This run uses the IHP SG13G2 PDK with a modified .lib file. The gates' delay, capacitance and power values were changed, so the results differ from those of the original IHP SG13G2. The other PDK files (.lef, .gds, wire RC) are unchanged.

[src/rtl/regfile_scoreboard.sv]
// regfile_scoreboard: per-register pending-write tracker that gates issue
// into the register-file read stage. Stalls on RAW, WAW and in-flight limit.
// Optional feature macro: SCOREBOARD_WB_BYPASS_EN (a same-cycle writeback
// releases its register for hazard checks; requires a write-first regfile).
module regfile_scoreboard #(
  parameter int unsigned NUM_REGS     = 32,
  parameter int unsigned MAX_INFLIGHT = 4,
  parameter int unsigned CNT_W        = 4
) (
  input  logic                clk,
  input  logic                rst,
  input  logic                issue_valid,
  output logic                issue_ready,
  input  logic [4:0]          issue_rs1,
  input  logic [4:0]          issue_rs2,
  input  logic [4:0]          issue_rd,
  input  logic                issue_use_rs1,
  input  logic                issue_use_rs2,
  input  logic                issue_rd_we,
  input  logic                wb_valid,
  input  logic [4:0]          wb_rd,
  input  logic                flush,
  output logic [NUM_REGS-1:0] busy_mask,
  output logic [CNT_W-1:0]    inflight,
  output logic                full,
  output logic                err_wb_unpending
);

  localparam int unsigned IDX_W = 5;
  localparam logic [CNT_W-1:0] MAX_CNT = CNT_W'(MAX_INFLIGHT);

  logic                wb_hit;
  logic                wb_err;
  logic [NUM_REGS-1:0] clr_vec;
  logic [NUM_REGS-1:0] set_vec;
  logic [NUM_REGS-1:0] eff_busy;
  logic [CNT_W-1:0]    eff_cnt;
  logic                raw1;
  logic                raw2;
  logic                waw;
  logic                cap;
  logic                fire;
  logic                set_en;

  // Writeback classification, hazard terms and issue handshake.
  always_comb begin
    wb_hit   = wb_valid & (wb_rd != IDX_W'(0)) & busy_mask[wb_rd];
    wb_err   = wb_valid & (wb_rd != IDX_W'(0)) & ~busy_mask[wb_rd];
    clr_vec  = '0;
    if (wb_hit) clr_vec[wb_rd] = 1'b1;
`ifdef SCOREBOARD_WB_BYPASS_EN
    // A register retiring this cycle is already visible as written.
    eff_busy = busy_mask & ~clr_vec;
    eff_cnt  = inflight - CNT_W'(wb_hit);
`else
    eff_busy = busy_mask;
    eff_cnt  = inflight;
`endif
    raw1 = issue_use_rs1 & (issue_rs1 != IDX_W'(0)) & eff_busy[issue_rs1];
    raw2 = issue_use_rs2 & (issue_rs2 != IDX_W'(0)) & eff_busy[issue_rs2];
    waw  = issue_rd_we & (issue_rd != IDX_W'(0)) & eff_busy[issue_rd];
    cap  = issue_rd_we & (issue_rd != IDX_W'(0)) & (eff_cnt == MAX_CNT);
    issue_ready = ~rst & ~flush & ~raw1 & ~raw2 & ~waw & ~cap;
    full        = ~rst & (inflight == MAX_CNT);
    fire        = issue_valid & issue_ready;
    set_en      = fire & issue_rd_we & (issue_rd != IDX_W'(0));
    set_vec     = '0;
    if (set_en) set_vec[issue_rd] = 1'b1;
  end

  // State update with priority rst > flush > set/clear.
  always_ff @(posedge clk) begin
    if (rst) begin
      busy_mask        <= '0;
      inflight         <= '0;
      err_wb_unpending <= 1'b0;
    end else if (flush) begin
      busy_mask <= '0;
      inflight  <= '0;
    end else begin
      busy_mask <= (busy_mask & ~clr_vec) | set_vec;
      inflight  <= inflight + CNT_W'(set_en) - CNT_W'(wb_hit);
      if (wb_err) err_wb_unpending <= 1'b1;
    end
  end

endmodule

[config.mk]
export PLATFORM = ihp-sg13g2
export DESIGN_NAME = regfile_scoreboard
export DESIGN_NICKNAME = d
export VERILOG_FILES = /design/src/rtl/regfile_scoreboard.sv
export SDC_FILE = /design/constraint.sdc
export NUM_CORES = 1
export LEC_CHECK = 0
export BUFFER_PORTS_ARGS = -buffer_cell sg13g2_buf_2
export CORE_MARGIN = 20
export CORE_UTILIZATION = 45
export CTS_CLUSTER_SIZE = 7
export DETAILED_ROUTE_END_ITERATION = 16
export GPL_ROUTABILITY_DRIVEN = 0
export GPL_TIMING_DRIVEN = 0
export LIB_FILES = /design/modified/sg13g2_stdcell_typ_1p20V_25C.lib
export PLACE_DENSITY_LB_ADDON = 0.3
export SLEW_MARGIN = 30
export SYNTH_ARGS = -nofsm -noshare
export SYNTH_HDL_FRONTEND = slang
export SYNTH_SLANG_ARGS = --single-unit
[constraint.sdc]
create_clock -name clk -period 2.85 [get_ports clk]
set_clock_uncertainty 0.1 [all_clocks]
set_input_delay 0.285 -clock clk [delete_from_list [all_inputs] [get_ports clk]]
set_output_delay 0.285 -clock clk [all_outputs]
set_load 0.02 [all_outputs]
[ihp-sg13g2_excerpts/config.mk]
# From ihp-sg13g2/config.mk (excerpt)
# A value set with ?= is a default, which the design's own settings replace.
export DONT_USE_CELLS += \
sg13g2_lgcp_1 \
sg13g2_sighold \
sg13g2_slgcp_1 \
sg13g2_dfrbp_2
export MIN_ROUTING_LAYER    ?= Metal2
export MAX_ROUTING_LAYER    ?= Metal5
[ihp-sg13g2_excerpts/tech.lef]
# From ihp-sg13g2/lef/sg13g2_tech.lef (excerpt)
LAYER Metal2
  TYPE ROUTING ;
  DIRECTION VERTICAL ;
  PITCH 0.48 ;
  WIDTH 0.20 ;
END Metal2
LAYER Metal3
  TYPE ROUTING ;
  DIRECTION HORIZONTAL ;
  PITCH 0.42 ;
  WIDTH 0.20 ;
END Metal3
LAYER Metal4
  TYPE ROUTING ;
  DIRECTION VERTICAL ;
  PITCH 0.48 ;
  WIDTH 0.20 ;
END Metal4
LAYER Metal5
  TYPE ROUTING ;
  DIRECTION HORIZONTAL ;
  PITCH 0.42 ;
  WIDTH 0.20 ;
END Metal5
# From ihp-sg13g2/lef/sg13g2_stdcell.lef (excerpt)
SITE CoreSite
  CLASS CORE ;
  SIZE 0.48 BY 3.78 ;
END CoreSite
[ihp-sg13g2_excerpts/setRC.tcl]
# From ihp-sg13g2/setRC.tcl (excerpt)
# kohm/um and pF/um, for estimates until the routed wires are extracted.
set_layer_rc -layer Metal2 -resistance 2.53519E-03 -capacitance 1.69121E-04
set_layer_rc -layer Metal3 -resistance 1.54329E-03 -capacitance 1.82832E-04
set_layer_rc -layer Metal4 -resistance 6.31424E-04 -capacitance 1.66454E-04
set_layer_rc -layer Metal5 -resistance 6.84051E-04 -capacitance 8.57431E-05
set_wire_rc -signal -resistance 2.07259E-03 -capacitance 1.73072E-04
set_wire_rc -clock -resistance 2.48603E-03 -capacitance 1.44812E-04
[ihp-sg13g2_excerpts/modified/cells.lib]
/* modified .lib: these are not the original PDK's values */
/* An excerpt, not the whole library; the values are the modified ones that the flow read. It holds,
   for a selection of cell families, the type with the most instances after synthesis. Some cells of
   the worst setup path after synthesis are included. Delay tables are given for some arcs of that
   path, cut to the rows and columns near its slews and loads. Of an arc's conditions, only those
   that set its delay on the path are kept. Further tables are examples, with their first few index
   points only. Other cells, attributes and tables are omitted. */
/* /design/modified/sg13g2_stdcell_typ_1p20V_25C.lib (modified) */
library (sg13g2_stdcell_typ_1p20V_25C) {
  delay_model : table_lookup;
  capacitive_load_unit (1,pf);
  leakage_power_unit : "1pW";
  time_unit : "1ns";
  voltage_unit : "1V";
  input_threshold_pct_fall : 50;
  input_threshold_pct_rise : 50;
  nom_voltage : 1.2;
  output_threshold_pct_fall : 50;
  output_threshold_pct_rise : 50;
  slew_lower_threshold_pct_fall : 20;
  slew_lower_threshold_pct_rise : 20;
  slew_upper_threshold_pct_fall : 80;
  slew_upper_threshold_pct_rise : 80;
  power_lut_template (POWER_7x7ds1) {
    variable_1 : input_transition_time;
    variable_2 : total_output_net_capacitance;
  }
  lu_table_template (TIMING_DELAY_7x7ds1) {
    variable_1 : input_net_transition;
    variable_2 : total_output_net_capacitance;
  }
  power_lut_template (passive_POWER_7x1ds1) {
    variable_1 : input_transition_time;
  }
  cell (sg13g2_a21oi_1) {
    area : 9.072;
    cell_leakage_power : 322.825;
    pin (Y) {
      direction : "output";
      function : "!((A1*A2)+B1)";
      max_capacitance : 0.3;
      internal_power () {
        related_pin : "B1";
        rise_power (POWER_7x7ds1) {
          index_1 ("0.0186, 0.0966, 0.174");
          index_2 ("0.001, 0.0234, 0.039");
          values ( \
            "0.00297645, 0.00357032, 0.00351554", \
            "0.00289756, 0.00324001, 0.00330376", \
            "0.00310195, 0.00313841, 0.00321739" \
          );
        }
      }
    }
    pin (A1) {
      direction : "input";
      capacitance : 0.00298378;
      rise_capacitance : 0.00295606;
      fall_capacitance : 0.0030115;
    }
    pin (A2) {
      direction : "input";
      capacitance : 0.003019;
      rise_capacitance : 0.00306486;
      fall_capacitance : 0.00297313;
    }
    pin (B1) {
      direction : "input";
      capacitance : 0.00284951;
      rise_capacitance : 0.00291931;
      fall_capacitance : 0.00277971;
    }
  }
  cell (sg13g2_a221oi_1) {
    area : 14.5152;
    pin (Y) {
      direction : "output";
      function : "!((A1*A2)+(B1*B2)+C1)";
      max_capacitance : 0.3;
      timing () {
        related_pin : "A2";
        timing_sense : negative_unate;
        timing_type : combinational;
        when : "(A1 * B1 * !B2 * !C1)";
        cell_rise (TIMING_DELAY_7x7ds1) {
          index_1 ("0.0186, 0.0966, 0.174");
          index_2 ("0.001, 0.0234, 0.039");
          values ( \
            "0.0937106, 0.25144, 0.359852", \
            "0.117622, 0.276344, 0.38492", \
            "0.133865, 0.294845, 0.403594" \
          );
        }
      }
    }
    pin (A1) {
      direction : "input";
      capacitance : 0.00293688;
      rise_capacitance : 0.00291184;
      fall_capacitance : 0.00296193;
    }
    pin (A2) {
      direction : "input";
      capacitance : 0.00297245;
      rise_capacitance : 0.00302025;
      fall_capacitance : 0.00292465;
    }
    pin (B1) {
      direction : "input";
      capacitance : 0.00289528;
      rise_capacitance : 0.00288705;
      fall_capacitance : 0.00290352;
    }
    pin (B2) {
      direction : "input";
      capacitance : 0.00299038;
      rise_capacitance : 0.0030544;
      fall_capacitance : 0.00292638;
    }
    pin (C1) {
      direction : "input";
      capacitance : 0.00282734;
      rise_capacitance : 0.00290404;
      fall_capacitance : 0.00275065;
    }
  }
  cell (sg13g2_and2_1) {
    area : 9.072;
    cell_leakage_power : 335.768;
    pin (X) {
      direction : "output";
      function : "(A*B)";
      max_capacitance : 0.3;
      timing () {
        related_pin : "A";
        timing_sense : positive_unate;
        timing_type : combinational;
        cell_rise (TIMING_DELAY_7x7ds1) {
          index_1 ("0.0186, 0.0966");
          index_2 ("0.001, 0.0234, 0.039");
          values ( \
            "0.052375, 0.106715, 0.14124", \
            "0.0778049, 0.132914, 0.167379" \
          );
        }
      }
    }
    pin (A) {
      direction : "input";
      capacitance : 0.00226288;
      rise_capacitance : 0.00226449;
      fall_capacitance : 0.00226126;
    }
    pin (B) {
      direction : "input";
      capacitance : 0.00225715;
      rise_capacitance : 0.00230465;
      fall_capacitance : 0.00220964;
    }
  }
  cell (sg13g2_buf_2) {
    area : 9.072;
    cell_leakage_power : 245.086;
    pin (X) {
      direction : "output";
      function : "A";
      max_capacitance : 0.6;
    }
    pin (A) {
      direction : "input";
      capacitance : 0.00267165;
      rise_capacitance : 0.00271626;
      fall_capacitance : 0.00262703;
    }
  }
  cell (sg13g2_buf_4) {
    area : 14.5152;
    pin (X) {
      direction : "output";
      function : "A";
      max_capacitance : 1.2;
      timing () {
        related_pin : "A";
        timing_sense : positive_unate;
        timing_type : combinational;
        cell_rise (TIMING_DELAY_7x7ds1) {
          index_1 ("0.0186, 0.0966");
          index_2 ("0.001, 0.0936");
          values ( \
            "0.0857439, 0.177231", \
            "0.1362, 0.229118" \
          );
        }
      }
    }
    pin (A) {
      direction : "input";
      capacitance : 0.00377619;
      rise_capacitance : 0.00393638;
      fall_capacitance : 0.00361601;
    }
  }
  cell (sg13g2_dfrbpq_1) {
    area : 48.9888;
    cell_leakage_power : 791.3;
    pin (Q) {
      direction : "output";
      function : "IQ";
      max_capacitance : 0.3;
      timing () {
        related_pin : "CLK";
        timing_sense : non_unate;
        timing_type : rising_edge;
        cell_rise (TIMING_DELAY_7x7ds1) {
          index_1 ("0.0186, 0.0966");
          index_2 ("0.001, 0.0234");
          values ( \
            "0.10004, 0.141796", \
            "0.124085, 0.166209" \
          );
        }
      }
    }
    pin (CLK) {
      direction : "input";
      capacitance : 0.00274198;
      rise_capacitance : 0.00293966;
      fall_capacitance : 0.00251136;
      internal_power () {
        rise_power (passive_POWER_7x1ds1) {
          index_1 ("0.0186, 0.0966");
          values ( \
            "0.0149132, 0.0143917" \
          );
        }
      }
    }
    pin (D) {
      direction : "input";
      capacitance : 0.00140542;
      rise_capacitance : 0.00139543;
      fall_capacitance : 0.00141542;
    }
    pin (RESET_B) {
      direction : "input";
      capacitance : 0.00503579;
      rise_capacitance : 0.00504562;
      fall_capacitance : 0.0050276;
    }
    ff (IQ,IQN) {
      clear : "RESET_B'";
      clocked_on : "CLK";
      next_state : "D";
    }
  }
  cell (sg13g2_inv_1) {
    area : 5.4432;
    cell_leakage_power : 88.8345;
    pin (Y) {
      direction : "output";
      function : "!(A)";
      max_capacitance : 0.3;
      timing () {
        related_pin : "A";
        timing_sense : negative_unate;
        timing_type : combinational;
        cell_rise (TIMING_DELAY_7x7ds1) {
          index_1 ("0.0186, 0.0966");
          index_2 ("0.001, 0.0234, 0.039");
          values ( \
            "0.0133671, 0.055183, 0.0832891", \
            "0.0258917, 0.0827964, 0.112022" \
          );
        }
      }
    }
    pin (A) {
      direction : "input";
      capacitance : 0.00338359;
      rise_capacitance : 0.00344466;
      fall_capacitance : 0.00332254;
    }
  }
  cell (sg13g2_mux2_1) {
    area : 18.144;
    cell_leakage_power : 317.777;
    pin (X) {
      direction : "output";
      function : "(!S*A0)+(S*A1)";
      max_capacitance : 0.3;
      timing () {
        related_pin : "S";
        timing_sense : negative_unate;
        timing_type : combinational;
        when : "(A0 * !A1)";
        cell_fall (TIMING_DELAY_7x7ds1) {
          index_1 ("0.0186, 0.0966");
          index_2 ("0.001, 0.0234");
          values ( \
            "0.142765, 0.210825", \
            "0.177152, 0.245137" \
          );
        }
      }
      internal_power () {
        related_pin : "S";
        rise_power (POWER_7x7ds1) {
          index_1 ("0.0186, 0.0966, 0.174");
          index_2 ("0.001, 0.0234, 0.039");
          values ( \
            "0.00934907, 0.00974109, 0.00976942", \
            "0.00925499, 0.00962713, 0.00968728", \
            "0.00922286, 0.00952207, 0.00958552" \
          );
        }
      }
    }
    pin (A0) {
      direction : "input";
      capacitance : 0.0025303;
      rise_capacitance : 0.00256894;
      fall_capacitance : 0.00249165;
    }
    pin (A1) {
      direction : "input";
      capacitance : 0.002625;
      rise_capacitance : 0.00266348;
      fall_capacitance : 0.00258651;
    }
    pin (S) {
      direction : "input";
      capacitance : 0.00459578;
      rise_capacitance : 0.0046379;
      fall_capacitance : 0.00455367;
    }
  }
  cell (sg13g2_mux4_1) {
    area : 38.1024;
    pin (X) {
      direction : "output";
      function : "(A0*(!S0*!S1))+(A1*(S0*!S1))+(A2*(!S0*S1))+(A3*(S0*S1))";
      max_capacitance : 0.3;
      timing () {
        related_pin : "S0";
        timing_sense : negative_unate;
        timing_type : combinational;
        when : "(A2 * !A3 * S1)";
        cell_fall (TIMING_DELAY_7x7ds1) {
          index_1 ("0.0186, 0.0966");
          index_2 ("0.001, 0.0234, 0.039");
          values ( \
            "0.20068, 0.284052, 0.325485", \
            "0.241461, 0.324688, 0.366232" \
          );
        }
      }
    }
    pin (A0) {
      direction : "input";
      capacitance : 0.00253198;
      rise_capacitance : 0.00257155;
      fall_capacitance : 0.00249242;
    }
    pin (A1) {
      direction : "input";
      capacitance : 0.00251136;
      rise_capacitance : 0.0025485;
      fall_capacitance : 0.00247424;
    }
    pin (A2) {
      direction : "input";
      capacitance : 0.00253076;
      rise_capacitance : 0.00256875;
      fall_capacitance : 0.00249276;
    }
    pin (A3) {
      direction : "input";
      capacitance : 0.00258696;
      rise_capacitance : 0.00262388;
      fall_capacitance : 0.00255002;
    }
    pin (S0) {
      direction : "input";
      capacitance : 0.00750639;
      rise_capacitance : 0.0089459;
      fall_capacitance : 0.00606688;
    }
    pin (S1) {
      direction : "input";
      capacitance : 0.00456643;
      rise_capacitance : 0.0046167;
      fall_capacitance : 0.00451615;
    }
  }
  cell (sg13g2_nand2_1) {
    area : 7.2576;
    cell_leakage_power : 149.492;
    pin (Y) {
      direction : "output";
      function : "!(A*B)";
      max_capacitance : 0.3;
      timing () {
        related_pin : "A";
        timing_sense : negative_unate;
        timing_type : combinational;
        cell_rise (TIMING_DELAY_7x7ds1) {
          index_1 ("0.0186, 0.0966");
          index_2 ("0.001, 0.0234, 0.039");
          values ( \
            "0.0179472, 0.0686196, 0.102776", \
            "0.0345274, 0.102315, 0.13769" \
          );
        }
      }
    }
    pin (A) {
      direction : "input";
      capacitance : 0.00363627;
      rise_capacitance : 0.00368883;
      fall_capacitance : 0.00358372;
    }
    pin (B) {
      direction : "input";
      capacitance : 0.00375243;
      rise_capacitance : 0.003901;
      fall_capacitance : 0.00360385;
    }
  }
  cell (sg13g2_nor2_1) {
    area : 7.2576;
    cell_leakage_power : 145.116;
    pin (Y) {
      direction : "output";
      function : "!(A+B)";
      max_capacitance : 0.3;
      timing () {
        related_pin : "A";
        timing_sense : negative_unate;
        timing_type : combinational;
        cell_rise (TIMING_DELAY_7x7ds1) {
          index_1 ("0.0186, 0.0966");
          index_2 ("0.001, 0.0234");
          values ( \
            "0.0327194, 0.134875", \
            "0.0511763, 0.159151" \
          );
        }
      }
    }
    pin (A) {
      direction : "input";
      capacitance : 0.00340556;
      rise_capacitance : 0.00337364;
      fall_capacitance : 0.00343748;
    }
    pin (B) {
      direction : "input";
      capacitance : 0.00326935;
      rise_capacitance : 0.0033519;
      fall_capacitance : 0.00318678;
    }
  }
  cell (sg13g2_o21ai_1) {
    area : 9.072;
    cell_leakage_power : 227.952;
    pin (Y) {
      direction : "output";
      function : "!((A1+A2)*B1)";
      max_capacitance : 0.3;
      timing () {
        related_pin : "A2";
        timing_sense : negative_unate;
        timing_type : combinational;
        cell_fall (TIMING_DELAY_7x7ds1) {
          index_1 ("0.0186, 0.0966");
          index_2 ("0.001, 0.0234");
          values ( \
            "0.0322444, 0.109612", \
            "0.0513038, 0.138368" \
          );
        }
      }
    }
    pin (A1) {
      direction : "input";
      capacitance : 0.00343898;
      rise_capacitance : 0.00353346;
      fall_capacitance : 0.0033445;
    }
    pin (A2) {
      direction : "input";
      capacitance : 0.00340741;
      rise_capacitance : 0.00359809;
      fall_capacitance : 0.00321673;
    }
    pin (B1) {
      direction : "input";
      capacitance : 0.00327382;
      rise_capacitance : 0.00336561;
      fall_capacitance : 0.00318203;
    }
  }
  cell (sg13g2_or3_1) {
    area : 12.7008;
    cell_leakage_power : 235.311;
    pin (X) {
      direction : "output";
      function : "(A+B+C)";
      max_capacitance : 0.3;
      timing () {
        related_pin : "A";
        timing_sense : positive_unate;
        timing_type : combinational;
        cell_fall (TIMING_DELAY_7x7ds1) {
          index_1 ("0.0186, 0.0966");
          index_2 ("0.001, 0.0234");
          values ( \
            "0.148921, 0.232858", \
            "0.17917, 0.263281" \
          );
        }
      }
    }
    pin (A) {
      direction : "input";
      capacitance : 0.0025164;
      rise_capacitance : 0.00252667;
      fall_capacitance : 0.00250615;
    }
    pin (B) {
      direction : "input";
      capacitance : 0.0024518;
      rise_capacitance : 0.00248745;
      fall_capacitance : 0.00241615;
    }
    pin (C) {
      direction : "input";
      capacitance : 0.00233099;
      rise_capacitance : 0.00242441;
      fall_capacitance : 0.00223758;
    }
  }
  cell (sg13g2_tiehi) {
    area : 7.2576;
    cell_leakage_power : 90.5831;
    pin (L_HI) {
      direction : "output";
      function : "1";
    }
  }
}
The following results are with the modified .lib, not the original.
; Cells and area after synthesis, for the excerpt's cell types
[synth_cell_usage]
columns = cell_type, n, total_area_um2
row1 = dfrbpq_1, 36, 1763.6
row2 = nand2_1, 36, 261.3
row3 = a21oi_1, 34, 308.4
row4 = mux2_1, 30, 544.3
row5 = o21ai_1, 26, 235.9
row6 = nor2_1, 21, 152.4
row7 = mux4_1, 17, 647.7
row8 = buf_2, 16, 145.2
row9 = and2_1, 15, 136.1
row10 = inv_1, 15, 81.6
row11 = a221oi_1, 6, 87.1
row12 = buf_4, 6, 87.1
row13 = or3_1, 2, 25.4
row14 = tiehi, 1, 7.3
row15 = other types (19), 126, 1398.5
row16 = total, 387, 5881.9

; Cell delays on the worst setup path before layout
; OpenSTA, ideal clock, no wires.
[synth_launch]
path_kind = input-to-reg
port_arrival_ns = 0.2850
[synth_arcs]
columns = cell_type, pins, edge_in_out, in_slew_ns, fanout, output_load_pF, cell_delay_ns, t_out_ns
row1 = buf_4, A -> X, rise -> rise, 0.0000, 9, 0.0364, 0.1086, 0.3936
row2 = mux4_1, S0 -> X, rise -> fall, 0.0631, 1, 0.0025, 0.2295, 0.6230
row3 = mux2_1, A0 -> X, fall -> fall, 0.0381, 1, 0.0029, 0.1148, 0.7379
row4 = a221oi_1, A2 -> Y, fall -> rise, 0.0365, 1, 0.0036, 0.1175, 0.8554
row5 = o21ai_1, A2 -> Y, rise -> fall, 0.0906, 3, 0.0087, 0.0795, 0.9350
row6 = or3_1, A -> X, fall -> fall, 0.0585, 1, 0.0036, 0.1742, 1.1092
row7 = buf_4, A -> X, fall -> fall, 0.0406, 6, 0.0204, 0.1046, 1.2138
row8 = a22oi_1, A1 -> Y, fall -> rise, 0.0377, 1, 0.0046, 0.0652, 1.2790
row9 = mux2_1, S -> X, rise -> fall, 0.0716, 1, 0.0014, 0.1674, 1.4464
[synth_capture]
t_arrival_ns = 1.4464
t_required_ns = 2.6719
slack_ns = 1.2256

The following results are with the modified .lib, not the original.
==> results.py <==
metrics = {
    "grt": {
        "grt_pass1_wl_um": 22800,
        "grt_pass1_vias": 3314,
        "grt_usage": 0.0858,
        "grt_overflow": 0,
        "antenna_found_initial": 0,
        "grt_start_max_net_pins": 9,
    },
    "sta": {
        "rsz0062_at_grt": "no",
        "relSlewSlack": 0.835,
        "fmax_mhz": 418,
        "hold_viol": 0,
        "worst_slew_pin_slew_ns": 0.413,
        "finalSetupViolCount": 0,
        "slew_violations": 0,
        "finalCriticalPeriod_ns": 2.39,
        "drv_fanout": 0,
        "period_share": 0.839,
        "setup_tns_ns": 0,
    },
    "pwr": {
        "ir_drop_uv": 3220,
        "p_per_area_mw_per_mm2": 197,
        "leakagePower_nw": 593,
    },
    "synthesis": {
        "syn_inst": 387,
        "synth.avg_cell_area_um2": 15.2,
        "ys_types": 33,
        "yosys_warnings": 1,
        "netlist_area_mm2": 0.00588,
        "synth-seq-cells": 36,
        "netlist.area_leader.share": 0.300,
        "synthFlopType": "dfrbpq_1",
        "seq_area_frac_synth": 0.300,
        "netlist.top_cell.by_area": "dfrbpq_1",
        "synth_area_leaders": "dfrbpq_1 30%, mux4_1 11%, mux2_1 9.3%",
        "synthTopCellsByCount": "36 x dfrbpq_1, 36 x nand2_1, 34 x a21oi_1",
    },
    "hold_path": {
        "hold_class": "in2reg",
    },
    "route": {
        "firstDrtPassIters": 4,
        "via_count": 3367,
        "ant_nets": 0,
        "drt_wl_total_um": 15400,
        "drc": 0,
        "routedWlPerCell_um": 30.1,
        "vias_per_cell": 6.60,
        "drt-initial-drc-count": 233,
    },
    "critical_path": {
        "reg2reg_depth": 10,
        "crit_start": "issue_rd[1]",
        "path_class": "in2out",
        "crit_fanout": 8,
        "r2r-start": "busy_mask[21]$_SDFF_PP0_",
        "critPathLaunchType": "input port",
        "r2r-end": "busy_mask[31]$_SDFF_PP0_",
        "crit_path_end_kind": "primary output",
        "cp-endpoint": "issue_ready",
        "r2r_setup_slack_ns": 1.07,
        "cp.arrival_ns": 2.01,
        "crit_required_ns": 2.47,
    },
    "floorplanning": {
        "coreArea_mm2": 0.0125,
        "start_util": 0.472,
        "die_y_um": 154,
        "die_x_um": 154,
        "tap_cells": 0,
        "rows": 29,
        "die_area_mm2": 0.0238,
        "top_level_ports": 67,
    },
    "final_layout": {
        "nets": 536,
        "fin_util": 0.557,
        "final_cells": 510,
        "diodes": 0,
        "area_growth_pct": 18.1,
        "drive_gt1_frac": 0.190,
        "filler_cell_count": 725,
    },
    "clocking": {
        "cts-buffers-inserted": 9,
        "ctsResizeCount": 0,
        "clk_latency_ns": 0.28,
        "cts_tree": "built",
        "cts_setup_buffers": 0,
        "holdBufCountCts": 0,
        "clk_pin_slew_worst_paths_ns": 0.05,
        "cts-htree-levels": 3,
        "clock-sinks": 36,
        "cts-root-buf": "buf_4",
        "ctsLongestPathBuffers": 2,
    },
    "placed_design": {
        "io_buffer_count": 54,
        "dp_cells": 497,
        "hpwl_um": 12200,
    },
    "job": {
        "max_cap_viol_count": 0,
    },
    "status": {
        "outcome": "finished, final reports clean",
    },
}
==> final cells by class <==
type,count,area [µm²],area share
repair buffers,75,642,0.0925
plain buffers,38,435,0.0627
tie cells,37,269,0.0387
inverters,15,81.6,0.0118
clock buffers,13,167,0.0240
multi-input cells,296,3590,0.516
flip-flops and latches,36,1760,0.254
==> stage by stage <==
step	power, W	cell area [µm²]	hold WS (ns)	setup WS [ns]
after floorplan	0.00106	6140	0.109	1.23
after global placement	0.00110	6630	0.0818	0.869
after detailed placement	0.00111	6780	0.0826	0.254
after CTS	0.00137	6950	0.0330	0.517
after global routing	0.00140	6950	0.0218	0.371
final	0.00137	6950	0.0463	0.459
==> registers in the layout, indices dropped and copies added, names as in the netlist <==
| signal | flops |
|---|---|
| err_wb_unpending | 1 |
| busy_mask | 31 |
| inflight | 4 |
==> critical path, cell delays in order <==
cell	delay [ns]
buf_2	0.08
buf_4	0.13
buf_1	0.24
buf_4	0.21
buf_1	0.26
mux4_1	0.21
a221oi_1	0.15
o21ai_1	0.12
a21oi_1	0.15
buf_2	0.18
==> per-layer routing <==
metal / part of all wire / up-vias / track usage / wire length [µm]
Metal5: 0.012 / - / 0.00119 / 182
Metal2: 0.48 / 1560 / 0.212 / 7430
Metal1: - / 1660 / - / -
Metal3: 0.44 / 130 / 0.137 / 6820
Metal4: 0.060 / 17 / 0.00251 / 921
==> worst min path at each step <==
stage | depth (start not counted) | start | to | slack, ns
final | 2 | rst | err_wb_unpending$_SDFFE_PP0P_ | 0.05
after global routing | 2 | rst | err_wb_unpending$_SDFFE_PP0P_ | 0.02
after CTS | 2 | rst | err_wb_unpending$_SDFFE_PP0P_ | 0.03
after detailed placement | 2 | err_wb_unpending$_SDFFE_PP0P_ | err_wb_unpending$_SDFFE_PP0P_ | 0.08
after global placement | 2 | err_wb_unpending$_SDFFE_PP0P_ | err_wb_unpending$_SDFFE_PP0P_ | 0.08
after floorplan | 2 | err_wb_unpending$_SDFFE_PP0P_ | err_wb_unpending$_SDFFE_PP0P_ | 0.11
==> where the power goes <==
group	switching [W]	internal, W
logic	0.0000881	0.0000850
clock network	0.000122	0.000146
registers	0.00000198	0.000923
==> cells in the final DEF (no fill, tap or decap), types with 2 or more instances in the layout <==
cell type and count:
buf_4 15, or3_1 2, and3_1 10, mux4_1 17, nor2b_1 11, or2_1 2, inv_1 15, nand4_1 15
a21o_1 18, nor3_1 9, a221oi_1 6, nor2_1 21, buf_2 74, a22oi_1 11, nand3_1 14, dfrbpq_1 36
o21ai_1 26, nand3b_1 3, nand2b_1 8, buf_1 33, nor4_1 3, a21oi_1 34, tiehi 36, mux2_1 30
nand2_1 36, and2_1 15, nor3_2 2, buf_8 3
==> cells by family after synthesis <==
family          share of synthesized area
compound gates                      0.167
buf+inv                            0.0879
flops                               0.300
mux                                 0.203
other cells                       0.00247
simple gates                        0.241
Power figures use the tool's default switching activity.
